This run uses the IHP SG13G2 PDK with a modified .lib file. The gates' delay, capacitance and power values were changed, so the results differ from those of the original IHP SG13G2. The other PDK files (.lef, .gds, wire RC) are unchanged.

<file path="config.mk">
export PLATFORM = ihp-sg13g2
export DESIGN_NAME = qam_stream_mapper
export DESIGN_NICKNAME = d
export VERILOG_FILES = /design/src/rtl/qam_stream_mapper.sv
export SDC_FILE = /design/constraint.sdc
export NUM_CORES = 1
export LEC_CHECK = 0
export BUFFER_PORTS_ARGS = -buffer_cell sg13g2_buf_2
export CAP_MARGIN = 25
export CORE_ASPECT_RATIO = 0.6
export CORE_MARGIN = 25
export CORE_UTILIZATION = 45
export CTS_CLUSTER_SIZE = 5
export DETAILED_ROUTE_END_ITERATION = 8
export LIB_FILES = /design/modified/sg13g2_stdcell_typ_1p20V_25C.lib
export PLACE_DENSITY = 0.64
export SYNTH_ARGS = -nofsm -noshare
export SYNTH_HDL_FRONTEND = slang
export SYNTH_SLANG_ARGS = --single-unit
</file>
<file path="constraint.sdc">
create_clock -name clk -period 1.8 [get_ports clk]
set_input_delay 0.18 -clock clk [delete_from_list [all_inputs] [get_ports clk]]
set_output_delay 0.18 -clock clk [all_outputs]
set_load 0.01 [all_outputs]
</file>
<file path="src/rtl/qam_stream_mapper.sv">
// ---------------------------------------------------------------------------
// qam_stream_mapper
//
// Streaming Gray-coded QAM mapper. Packed input beats are appended to a bit
// accumulator, and the oldest bits are mapped into one registered signed I/Q
// symbol per output handshake. The mapper supports QPSK, 16-QAM and 64-QAM.
//
// Ports:
//   clk      in   rising-edge clock
//   rst_n    in   asynchronous active-low reset
//   mode     in   00 QPSK, 01 16-QAM, 10 64-QAM, 11 treated as 16-QAM
//   flush    in   drop accumulator residue that is shorter than one symbol
//   s_data   in   input beat, MSB consumed first
//   s_valid  in   input beat valid
//   s_ready  out  accumulator has room for a full beat
//   m_re     out  signed in-phase level
//   m_im     out  signed quadrature level
//   m_valid  out  symbol valid
//   m_ready  in   downstream accepts symbol
//   sym_cnt  out  16-bit handshake counter (only when QAM_SYMCNT_EN is defined)
//
// Optional feature macro: QAM_SYMCNT_EN
// ---------------------------------------------------------------------------
module qam_stream_mapper #(
  parameter  int IN_WIDTH  = 8,
  parameter  int OUT_WIDTH = 5,
  localparam int ACC_WIDTH = IN_WIDTH + 6
) (
  input  logic                        clk,
  input  logic                        rst_n,
  input  logic [1:0]                  mode,
  input  logic                        flush,
  input  logic [IN_WIDTH-1:0]         s_data,
  input  logic                        s_valid,
  output logic                        s_ready,
  output logic signed [OUT_WIDTH-1:0] m_re,
  output logic signed [OUT_WIDTH-1:0] m_im,
  output logic                        m_valid,
`ifdef QAM_SYMCNT_EN
  output logic [15:0]                 sym_cnt,
`endif
  input  logic                        m_ready
);

  localparam int FILL_W = $clog2(ACC_WIDTH + 1);
  localparam logic [FILL_W-1:0] IN_W_F    = FILL_W'(IN_WIDTH);
  localparam logic [FILL_W-1:0] READY_MAX = FILL_W'(ACC_WIDTH - IN_WIDTH);

  // Accumulator is MSB-aligned: bit ACC_WIDTH-1 is the oldest bit. Bits
  // below the fill level are always kept at zero so new beats can be OR-ed in.
  logic [ACC_WIDTH-1:0]        acc_q, acc_d;
  logic [FILL_W-1:0]           fill_q, fill_d;
  logic signed [OUT_WIDTH-1:0] m_re_q, m_re_d;
  logic signed [OUT_WIDTH-1:0] m_im_q, m_im_d;
  logic                        m_valid_q, m_valid_d;

  logic [1:0]           k;
  logic [FILL_W-1:0]    bps;
  logic [5:0]           sym;
  logic [2:0]           g_i, g_q;
  logic                 pop, push, flush_eff;
  logic [FILL_W-1:0]    fill_pop;
  logic [ACC_WIDTH-1:0] acc_shift;

  // Gray index -> binary index -> odd-integer level for an axis of k bits.
  function automatic logic signed [OUT_WIDTH-1:0] map_axis(input logic [2:0] g,
                                                           input logic [1:0] k_bits);
    logic [2:0] b;
    int         lvl;
    case (k_bits)
      2'd1:    b = {2'b00, g[0]};
      2'd2:    b = {1'b0, g[1], g[1] ^ g[0]};
      default: b = {g[2], g[2] ^ g[1], g[2] ^ g[1] ^ g[0]};
    endcase
    lvl = 2 * int'(b) - ((1 << k_bits) - 1);
    return OUT_WIDTH'(lvl);
  endfunction

  always_comb begin
    sym = acc_q[ACC_WIDTH-1 -: 6];
    case (mode)
      2'b00: begin
        k   = 2'd1;
        g_i = {2'b00, sym[5]};
        g_q = {2'b00, sym[4]};
      end
      2'b10: begin
        k   = 2'd3;
        g_i = sym[5:3];
        g_q = sym[2:0];
      end
      default: begin
        k   = 2'd2;
        g_i = {1'b0, sym[5:4]};
        g_q = {1'b0, sym[3:2]};
      end
    endcase
    bps = FILL_W'({k, 1'b0});

    s_ready   = (fill_q <= READY_MAX);
    push      = s_valid && s_ready;
    pop       = (fill_q >= bps) && (!m_valid_q || m_ready);
    // Flush only bites on a sub-symbol residue, which also means no pop.
    flush_eff = flush && (fill_q < bps);

    fill_pop  = pop ? (fill_q - bps) : fill_q;
    acc_shift = pop ? (acc_q << bps) : acc_q;

    acc_d  = acc_shift;
    fill_d = fill_pop;
    if (flush_eff) begin
      acc_d  = '0;
      fill_d = '0;
    end else if (push) begin
      // fill_pop <= ACC_WIDTH-IN_WIDTH here, so no incoming bit falls off.
      acc_d  = acc_shift | ({s_data, 6'b000000} >> fill_pop);
      fill_d = fill_pop + IN_W_F;
    end

    m_re_d    = m_re_q;
    m_im_d    = m_im_q;
    m_valid_d = m_valid_q;
    if (pop) begin
      m_re_d    = map_axis(g_i, k);
      m_im_d    = map_axis(g_q, k);
      m_valid_d = 1'b1;
    end else if (m_valid_q && m_ready) begin
      m_valid_d = 1'b0;
    end
  end

  always_ff @(posedge clk or negedge rst_n) begin
    if (!rst_n) begin
      acc_q     <= '0;
      fill_q    <= '0;
      m_re_q    <= '0;
      m_im_q    <= '0;
      m_valid_q <= 1'b0;
    end else begin
      acc_q     <= acc_d;
      fill_q    <= fill_d;
      m_re_q    <= m_re_d;
      m_im_q    <= m_im_d;
      m_valid_q <= m_valid_d;
    end
  end

  assign m_re    = m_re_q;
  assign m_im    = m_im_q;
  assign m_valid = m_valid_q;

`ifdef QAM_SYMCNT_EN
  logic [15:0] sym_cnt_q, sym_cnt_d;

  always_comb begin
    sym_cnt_d = sym_cnt_q;
    if (m_valid_q && m_ready) begin
      sym_cnt_d = sym_cnt_q + 16'd1;
    end
  end

  always_ff @(posedge clk or negedge rst_n) begin
    if (!rst_n) begin
      sym_cnt_q <= '0;
    end else begin
      sym_cnt_q <= sym_cnt_d;
    end
  end

  assign sym_cnt = sym_cnt_q;
`endif

endmodule
</file>
<file path="ihp-sg13g2_excerpts/config.mk">
# Excerpt of ihp-sg13g2/config.mk
# The design's config.mk overrides what is set with ?=.
export DONT_USE_CELLS += \
sg13g2_lgcp_1 \
sg13g2_sighold \
sg13g2_slgcp_1 \
sg13g2_dfrbp_2
export IO_PLACER_V ?= Metal2
export IO_PLACER_H ?= Metal3
export CORE_MARGIN ?= 17.5
export PLACE_DENSITY ?= 0.65
export MIN_ROUTING_LAYER    ?= Metal2
export MAX_ROUTING_LAYER    ?= Metal5
</file>
<file path="ihp-sg13g2_excerpts/tech.lef">
# Excerpt of ihp-sg13g2/lef/sg13g2_tech.lef
LAYER Metal1
  TYPE ROUTING ;
  DIRECTION HORIZONTAL ;
  PITCH 0.42 ;
  WIDTH 0.16 ;
END Metal1
LAYER Metal2
  TYPE ROUTING ;
  DIRECTION VERTICAL ;
  PITCH 0.48 ;
  WIDTH 0.20 ;
END Metal2
LAYER Metal3
  TYPE ROUTING ;
  DIRECTION HORIZONTAL ;
  PITCH 0.42 ;
  WIDTH 0.20 ;
END Metal3
LAYER Metal4
  TYPE ROUTING ;
  DIRECTION VERTICAL ;
  PITCH 0.48 ;
  WIDTH 0.20 ;
END Metal4
LAYER Metal5
  TYPE ROUTING ;
  DIRECTION HORIZONTAL ;
  PITCH 0.42 ;
  WIDTH 0.20 ;
END Metal5
# Excerpt of ihp-sg13g2/lef/sg13g2_stdcell.lef
SITE CoreSite
  CLASS CORE ;
  SIZE 0.48 BY 3.78 ;
END CoreSite
</file>
<file path="ihp-sg13g2_excerpts/setRC.tcl">
# Excerpt of ihp-sg13g2/setRC.tcl
# Resistance in kohm and capacitance in pF, per um of wire. Final timing uses extracted values instead.
set_layer_rc -layer Metal2 -resistance 2.53519E-03 -capacitance 1.69121E-04
set_layer_rc -layer Metal3 -resistance 1.54329E-03 -capacitance 1.82832E-04
set_layer_rc -layer Metal4 -resistance 6.31424E-04 -capacitance 1.66454E-04
set_layer_rc -layer Metal5 -resistance 6.84051E-04 -capacitance 8.57431E-05
set_wire_rc -signal -resistance 2.07259E-03 -capacitance 1.73072E-04
set_wire_rc -clock -resistance 2.48603E-03 -capacitance 1.44812E-04
</file>
<file path="ihp-sg13g2_excerpts/modified/cells.lib">
/* modified .lib: these are not the original PDK's values */
/* An excerpt, not the whole library; the values are the modified ones that the flow read. Cells:
   for some kinds of gate, the type with the most total area after synthesis. It also covers part of
   the worst setup path after synthesis. Delay tables are given for some arcs of that path, cut to
   the rows and columns near its slews and loads. Where several tables fit an arc's edges, the
   slowest sets its delay; tables that set no delay on this path are left out. The other tables are
   samples, cut to their first index points. Other cells, attributes and tables are omitted. */
/* /design/modified/sg13g2_stdcell_typ_1p20V_25C.lib (modified) */
library (sg13g2_stdcell_typ_1p20V_25C) {
  delay_model : table_lookup;
  capacitive_load_unit (1,pf);
  leakage_power_unit : "1pW";
  time_unit : "1ns";
  voltage_unit : "1V";
  nom_voltage : 1.2;
  power_lut_template (POWER_7x7ds1) {
    variable_1 : input_transition_time;
    variable_2 : total_output_net_capacitance;
  }
  lu_table_template (TIMING_DELAY_7x7ds1) {
    variable_1 : input_net_transition;
    variable_2 : total_output_net_capacitance;
  }
  power_lut_template (passive_POWER_7x1ds1) {
    variable_1 : input_transition_time;
  }
  cell (sg13g2_a21oi_1) {
    area : 9.072;
    cell_leakage_power : 72.1205;
    pin (Y) {
      direction : "output";
      function : "!((A1*A2)+B1)";
      internal_power () {
        related_pin : "B1";
        rise_power (POWER_7x7ds1) {
          index_1 ("0.0186, 0.0966");
          index_2 ("0.001, 0.0234");
          values ( \
            "0.00132287, 0.00158681", \
            "0.0012878, 0.00144001" \
          );
        }
      }
    }
    pin (A1) {
      direction : "input";
      capacitance : 0.00241114;
    }
    pin (A2) {
      direction : "input";
      capacitance : 0.00243959;
    }
    pin (B1) {
      direction : "input";
      capacitance : 0.00230263;
    }
  }
  cell (sg13g2_a221oi_1) {
    area : 14.5152;
    pin (Y) {
      direction : "output";
      function : "!((A1*A2)+(B1*B2)+C1)";
      timing () {
        related_pin : "B2";
        timing_sense : negative_unate;
        timing_type : combinational;
        when : "(A1 * !A2 * B1 * !C1)";
        cell_rise (TIMING_DELAY_7x7ds1) {
          index_1 ("0.0186, 0.0966");
          index_2 ("0.001, 0.0234, 0.039");
          values ( \
            "0.158857, 0.454212, 0.657346", \
            "0.201675, 0.499633, 0.70326" \
          );
        }
      }
    }
    pin (A1) {
      direction : "input";
      capacitance : 0.00237324;
    }
    pin (A2) {
      direction : "input";
      capacitance : 0.00240198;
    }
    pin (B1) {
      direction : "input";
      capacitance : 0.00233962;
    }
    pin (B2) {
      direction : "input";
      capacitance : 0.00241647;
    }
    pin (C1) {
      direction : "input";
      capacitance : 0.00228472;
    }
  }
  cell (sg13g2_and2_1) {
    area : 9.072;
    cell_leakage_power : 74.3094;
    pin (X) {
      direction : "output";
      function : "(A*B)";
      timing () {
        related_pin : "A";
        timing_sense : positive_unate;
        timing_type : combinational;
        cell_rise (TIMING_DELAY_7x7ds1) {
          index_1 ("0.0186, 0.0966, 0.174");
          index_2 ("0.001, 0.0234");
          values ( \
            "0.0749162, 0.152643", \
            "0.111291, 0.190117", \
            "0.13516, 0.21492" \
          );
        }
      }
    }
    pin (A) {
      direction : "input";
      capacitance : 0.00221203;
    }
    pin (B) {
      direction : "input";
      capacitance : 0.00220642;
    }
  }
  cell (sg13g2_buf_1) {
    area : 7.2576;
    cell_leakage_power : 76.1187;
    pin (X) {
      direction : "output";
      function : "A";
    }
    pin (A) {
      direction : "input";
      capacitance : 0.00153911;
    }
  }
  cell (sg13g2_buf_16) {
    area : 45.36;
    pin (X) {
      direction : "output";
      function : "A";
      timing () {
        related_pin : "A";
        timing_sense : positive_unate;
        timing_type : combinational;
        cell_rise (TIMING_DELAY_7x7ds1) {
          index_1 ("0.0186, 0.0966");
          index_2 ("0.001, 0.3744, 0.624");
          values ( \
            "0.0682829, 0.158529, 0.212284", \
            "0.114204, 0.205907, 0.259548" \
          );
        }
      }
    }
    pin (A) {
      direction : "input";
      capacitance : 0.0115939;
    }
  }
  cell (sg13g2_dfrbpq_1) {
    area : 48.9888;
    cell_leakage_power : 275.679;
    pin (Q) {
      direction : "output";
      function : "IQ";
      timing () {
        related_pin : "CLK";
        timing_sense : non_unate;
        timing_type : rising_edge;
        cell_rise (TIMING_DELAY_7x7ds1) {
          index_1 ("0.0186, 0.0966");
          index_2 ("0.001, 0.0234, 0.039");
          values ( \
            "0.14537, 0.206047, 0.246331", \
            "0.180311, 0.241523, 0.281915" \
          );
        }
      }
    }
    pin (CLK) {
      direction : "input";
      capacitance : 0.00271429;
      internal_power () {
        rise_power (passive_POWER_7x1ds1) {
          index_1 ("0.0186, 0.0966, 0.174");
          values ( \
            "0.00762229, 0.00735574, 0.00737396" \
          );
        }
      }
    }
    pin (D) {
      direction : "input";
      capacitance : 0.00139123;
    }
    pin (RESET_B) {
      direction : "input";
      capacitance : 0.00498493;
    }
    ff (IQ,IQN) {
      clear : "RESET_B'";
      clocked_on : "CLK";
      next_state : "D";
    }
  }
  cell (sg13g2_inv_1) {
    area : 5.4432;
    cell_leakage_power : 32.7617;
    pin (Y) {
      direction : "output";
      function : "!(A)";
      timing () {
        related_pin : "A";
        timing_sense : negative_unate;
        timing_type : combinational;
        cell_rise (TIMING_DELAY_7x7ds1) {
          index_1 ("0.0186, 0.0966");
          index_2 ("0.001, 0.0234, 0.039");
          values ( \
            "0.0189195, 0.0781051, 0.117886", \
            "0.0366467, 0.117189, 0.158555" \
          );
        }
      }
    }
    pin (A) {
      direction : "input";
      capacitance : 0.00252336;
    }
  }
  cell (sg13g2_mux2_1) {
    area : 18.144;
    cell_leakage_power : 157.657;
    pin (X) {
      direction : "output";
      function : "(!S*A0)+(S*A1)";
      timing () {
        related_pin : "S";
        timing_sense : negative_unate;
        timing_type : combinational;
        when : "(A0 * !A1)";
        cell_fall (TIMING_DELAY_7x7ds1) {
          index_1 ("0.0186, 0.0966");
          index_2 ("0.001, 0.0234, 0.039");
          values ( \
            "0.167714, 0.247668, 0.291381", \
            "0.20811, 0.287976, 0.331838" \
          );
        }
      }
    }
    pin (A0) {
      direction : "input";
      capacitance : 0.00272494;
    }
    pin (A1) {
      direction : "input";
      capacitance : 0.00282692;
    }
    pin (S) {
      direction : "input";
      capacitance : 0.0049493;
    }
  }
  cell (sg13g2_nand2_1) {
    area : 7.2576;
    cell_leakage_power : 46.31;
    pin (Y) {
      direction : "output";
      function : "!(A*B)";
      timing () {
        related_pin : "A";
        timing_sense : negative_unate;
        timing_type : combinational;
        cell_rise (TIMING_DELAY_7x7ds1) {
          index_1 ("0.0186, 0.0966");
          index_2 ("0.001, 0.0234, 0.039");
          values ( \
            "0.0193103, 0.0738313, 0.110582", \
            "0.0371498, 0.110086, 0.148147" \
          );
        }
      }
      internal_power () {
        related_pin : "B";
        rise_power (POWER_7x7ds1) {
          index_1 ("0.0186, 0.0966, 0.174");
          index_2 ("0.001, 0.0234, 0.039");
          values ( \
            "0.00120843, 0.00129983, 0.00128454", \
            "0.00111393, 0.0012155, 0.00121872", \
            "0.001186, 0.0011773, 0.00120029" \
          );
        }
      }
    }
    pin (A) {
      direction : "input";
      capacitance : 0.00282821;
    }
    pin (B) {
      direction : "input";
      capacitance : 0.00291856;
    }
  }
  cell (sg13g2_nor2_1) {
    area : 7.2576;
    cell_leakage_power : 72.1434;
    pin (Y) {
      direction : "output";
      function : "!(A+B)";
    }
    pin (A) {
      direction : "input";
      capacitance : 0.00304068;
    }
    pin (B) {
      direction : "input";
      capacitance : 0.00291906;
    }
  }
  cell (sg13g2_nor2_2) {
    area : 10.8864;
    pin (Y) {
      direction : "output";
      function : "!(A+B)";
      timing () {
        related_pin : "A";
        timing_sense : negative_unate;
        timing_type : combinational;
        cell_fall (TIMING_DELAY_7x7ds1) {
          index_1 ("0.0186, 0.0966");
          index_2 ("0.001, 0.0234");
          values ( \
            "0.0335756, 0.07216", \
            "0.0694237, 0.130592" \
          );
        }
      }
    }
    pin (A) {
      direction : "input";
      capacitance : 0.00580332;
    }
    pin (B) {
      direction : "input";
      capacitance : 0.00560432;
    }
  }
  cell (sg13g2_o21ai_1) {
    area : 9.072;
    cell_leakage_power : 106.378;
    pin (Y) {
      direction : "output";
      function : "!((A1+A2)*B1)";
      timing () {
        related_pin : "A1";
        timing_sense : negative_unate;
        timing_type : combinational;
        cell_rise (TIMING_DELAY_7x7ds1) {
          index_1 ("0.0186, 0.0966");
          index_2 ("0.001, 0.0234");
          values ( \
            "0.0601573, 0.201264", \
            "0.0858135, 0.230429" \
          );
        }
      }
    }
    pin (A1) {
      direction : "input";
      capacitance : 0.00279839;
    }
    pin (A2) {
      direction : "input";
      capacitance : 0.0027727;
    }
    pin (B1) {
      direction : "input";
      capacitance : 0.00266399;
    }
  }
  cell (sg13g2_or2_1) {
    area : 9.072;
    cell_leakage_power : 56.2985;
    pin (X) {
      direction : "output";
      function : "(A+B)";
      timing () {
        related_pin : "A";
        timing_sense : positive_unate;
        timing_type : combinational;
        cell_rise (TIMING_DELAY_7x7ds1) {
          index_1 ("0.0186, 0.0966");
          index_2 ("0.001, 0.0234");
          values ( \
            "0.0755314, 0.163937", \
            "0.125331, 0.214438" \
          );
        }
      }
    }
    pin (A) {
      direction : "input";
      capacitance : 0.00175281;
    }
    pin (B) {
      direction : "input";
      capacitance : 0.00163096;
    }
  }
  cell (sg13g2_xnor2_1) {
    area : 14.5152;
    cell_leakage_power : 120.756;
    pin (Y) {
      direction : "output";
      function : "!(A^B)";
      timing () {
        related_pin : "A";
        timing_sense : non_unate;
        timing_type : combinational;
        cell_rise (TIMING_DELAY_7x7ds1) {
          index_1 ("0.0186, 0.0966");
          index_2 ("0.001, 0.0234, 0.039");
          values ( \
            "0.0609236, 0.208785, 0.309509", \
            "0.0917703, 0.244813, 0.345944" \
          );
        }
      }
    }
    pin (A) {
      direction : "input";
      capacitance : 0.00387904;
    }
    pin (B) {
      direction : "input";
      capacitance : 0.00351093;
    }
  }
}
</file>
The following results are with the modified .lib, not the original.
==> Use of the excerpt's cells after synthesis <==
{ "synth_cells_by_type": {"columns": ["cell", "n", "total_area_um2"], "rows": [
  ["dfrbpq_1", 25, 1224.7],
  ["a21oi_1", 28, 254.0],
  ["nand2_1", 30, 217.7],
  ["nor2_1", 27, 196.0],
  ["a221oi_1", 12, 174.2],
  ["mux2_1", 9, 163.3],
  ["o21ai_1", 13, 117.9],
  ["buf_1", 11, 79.8],
  ["xnor2_1", 5, 72.6],
  ["buf_16", 1, 45.4],
  ["inv_1", 8, 43.5],
  ["and2_1", 4, 36.3],
  ["nor2_2", 3, 32.7],
  ["or2_1", 3, 27.2],
  ["types not in the excerpt (16)", 41, 527.8],
  ["total", 220, 3213.2]
]} }

==> Cell delays on the worst setup path before layout <==
OpenSTA, ideal clock, no wires.
{ "synth_path_start": {"path_type": "register -> register", "launch_clk_at_ns": 0.0000} }
{ "synth_path_arcs": {"columns": ["cell", "arc", "edges", "input_transition_ns", "fanout", "output_load_pF", "arc_delay_ns", "out_arrival_ns"], "rows": [
  ["dfrbpq_1", "CLK to Q", "rise to rise", 0.0000, 1, 0.0118, 0.1662, 0.1662],
  ["buf_16", "A to X", "rise to rise", 0.0545, 8, 0.0269, 0.0957, 0.2619],
  ["nor2_2", "A to Y", "rise to fall", 0.0273, 2, 0.0048, 0.0444, 0.3063],
  ["a221oi_1", "B1 to Y", "fall to rise", 0.0288, 1, 0.0030, 0.1730, 0.4793],
  ["nor2b_1", "A to Y", "rise to fall", 0.1596, 2, 0.0076, 0.1143, 0.5936],
  ["nor2_2", "A to Y", "fall to rise", 0.0803, 4, 0.0302, 0.2137, 0.8073],
  ["buf_8", "A to X", "rise to rise", 0.2064, 10, 0.0421, 0.1740, 0.9814],
  ["mux2_1", "S to X", "rise to fall", 0.0515, 1, 0.0024, 0.1896, 1.1710],
  ["a221oi_1", "B2 to Y", "fall to rise", 0.0399, 1, 0.0030, 0.1969, 1.3679],
  ["nor2_1", "B to Y", "rise to fall", 0.1618, 1, 0.0014, 0.0774, 1.4452]
]} }
{ "synth_path_end": {"t_arrival_ns": 1.4452, "t_required_ns": 1.6775, "setup_slack_ns": 0.2322} }

The following results are with the modified .lib, not the original.
==> impl_results.md <==
- Syn_nets: 235
- DR iter-0 viols: 126
- Leak pwr: 0.0980 uW
- CTS tree: built
- Yosys reg bits: 25
- Die ar.: 18400 um^2
- Residual DRC: 0
- Final worst path period share: 91.6%
- Maximum clock rate: 607 MHz
- Pre-Repair DR Iteration Count: 4
- Post-DP HPWL: 5390 um
- Worst Max-Slew Pin Slew: 0.297 ns
- Clock Skew: 0.00853 ns
- Skew-Pair Late Insertion Delay: 0.24 ns
- Vias in the first global route: 1739
- Wire length on Metal3: 3400 um
- Synth unique cells: 30
- Max-fanout violation count: 0
- Most used DFF post-synth: dfrbpq_1
- Placed Area: 3430 um^2
- Design area: 3550 um^2
- Warning count from the yosys run: 1
- Post-Syn Area: 3210 um^2
- Routed WL per cell: 24.8 um
- Die height: 115 um
- Gr ovfl total: 0
- CP Class: flop to flop
- Initial antenna violation count: 0
- Max Transition Viols Final: 0
- Crit path max fanout: 7
- Max clock buf depth: 2
- Post-CTS Setup Inserts: 0
- Hold_buf cts: 0
- Nets: 277
- GRT Overall Usage: 5.05%
- CP arrival: 1.77 ns
- H-tree levels: 2
- Std cell rows: 16
- Max Cap Viol: 0
- Initial Utilization: 49.0%
- Top sig layer: Metal4
- DR WL Metal4: 45 um
- Setup tns final: 0 ns
- Worst-path cell chain: nor2_2 > a221oi_1 > nor2b_1 > nor2_2 > buf_4 > mux4_1 > a221oi_1 > nor2_1
- Cell area power density: 501 nW/um^2
- Port bufs: 26
- Slowest CP cell: mux4_1
- Post-DRT Antenna Nets: 0
- Largest net degree at the start of global routing: 9
- Outcome: complete, no violations
- Cells after synthesis: 220
- Tap Cells: 0
- Core area: 6560 um^2
- Avg Inst Size Synth: 14.6 um^2
- I/O pins: 27
- Vias per Instance: 6.09
- Critical Path Start Type: flop
- First-pass GRT wire length: 10900 um
- Routed wire length: 6530 um
- Diode count: 0
- # resized after CTS: 0
- Rel. slew slack: 88.2%
- Final GP Congestion: 0.450
- CTS root buffer: buf_4
- Slowest stage delay, CP: 0.29 ns
- Seq/Total Area, Yosys: 38.1%
- Metal2 Routed Length: 3090 um
- Final hold viol count: 0
- Final setup violation count: 0
- Fin crit period: 1.65 ns
- Via count: 1602
- Hold Path Class: input port to flop
- Clock sinks: 25
- Setup crit end kind: flop
- Fraction of layout cells with a size suffix above 1: 17.5%
- Num CTS Buffers: 5
- RSZ-0062 raised after global routing: no
- CP required: 1.92 ns
- Worst-path clk slew: 0.06 ns
- Worst vdd ir: 3700 uV
- Die Width: 159 um
- Commonest cells after routing, fill and taps aside: nand2_1, buf_2, a21oi_1
- Layout area overhead: 10.6%
-- cell families after synthesis --
| family | count (synthesis) | share of synthesized area (%) |
|---|---|---|
| xor+xnor | 6 | 2.71 |
| flops | 25 | 38.1 |
| compound gates | 58 | 18.7 |
| mux | 11 | 7.45 |
| simple gates | 92 | 24.1 |
| buf+inv | 28 | 8.92 |
-- report_power, final --
| part | internal [uW] | switching, uW | total (uW) |
|---|---|---|---|
| Combinational | 289 | 459 | 748 |
| Sequential | 704 | 110 | 815 |
| Clock | 94.0 | 122 | 217 |
-- synthesized netlist by cell type (all sizes together), types with 2 or more instances --
library cell	instances	share of area, %
and2	4	1.1
nand2	30	6.8
mux2	9	5.1
mux4	2	2.4
a22oi	4	1.4
nand2b	4	1.1
or2	3	0.85
buf	19	7.2
nor3	6	1.9
a221oi	12	5.4
xnor2	5	2.3
nand3	5	1.4
a21oi	28	7.9
dfrbpq	25	38
nor2b	5	1.4
nand3b	2	0.79
nor2	30	7.1
inv	9	1.7
o21ai	13	3.7
-- metal layers --
metal	vias to the layer above	track usage [%]
Metal1	871	-
Metal5	-	0
Metal3	10	9.13
Metal2	721	11.3
Metal4	0	0
-- flip-flops by register name (all words and copies together), names as in the netlist --
name / count
m_re: 4
m_im: 3
fill_q: 3
acc_q: 14
m_valid: 1
-- cell type report --
cell class                      count  area [um^2]
Fill cell                         401         3010
Multi-Input combinational cell    167         1710
Sequential cell                    25         1220
Timing Repair Buffer               54          454
Clock buffer                        8          116
Inverter                            9         54.4
-- per-stage QoR --
stage	cells	hold WS (ns)	utilization, %	setup slack [ns]	total power, uW
global placement	255	0.242	52.2	0.120	1560
finish	263	0.177	54.2	0.152	1780
global route	263	0.176	54.2	0.0271	1950
detailed placement	255	0.246	52.2	0.0588	1570
floorplan	220	0.258	-	0.232	1350
CTS	263	0.163	54.0	0.0988	1780
-- path summary, 6_finish.rpt --
path	startpoint	end	slack [ns]	cells past startpoint
max	fill_q[2]$_DFF_PN0_	acc_q[7]$_DFF_PN0_	0.15	8
max reg2reg	fill_q[2]$_DFF_PN0_	acc_q[7]$_DFF_PN0_	0.15	8
min reg2reg	m_re[1]$_DFFE_PN0P_	m_re[1]$_DFFE_PN0P_	0.26	2
min	s_data[3]	acc_q[5]$_DFF_PN0_	0.18	3
max in group asynchronous	rst_n	m_re[0]$_DFFE_PN0P_	1.25	2
min in group asynchronous	rst_n	acc_q[5]$_DFF_PN0_	0.20	1
-- worst max-delay path, delay by kind of cell, from the launching register on --
| family | cells | cell delay [ns] |
|---|---|---|
| DFF | 1 | 0.23 |
| and+or+nand+nor | 4 | 0.43 |
| muxes | 1 | 0.29 |
| buffers and inverters | 1 | 0.18 |
| AOI/OAI and AO/OA | 2 | 0.40 |
Power figures use the tool's default switching activity.
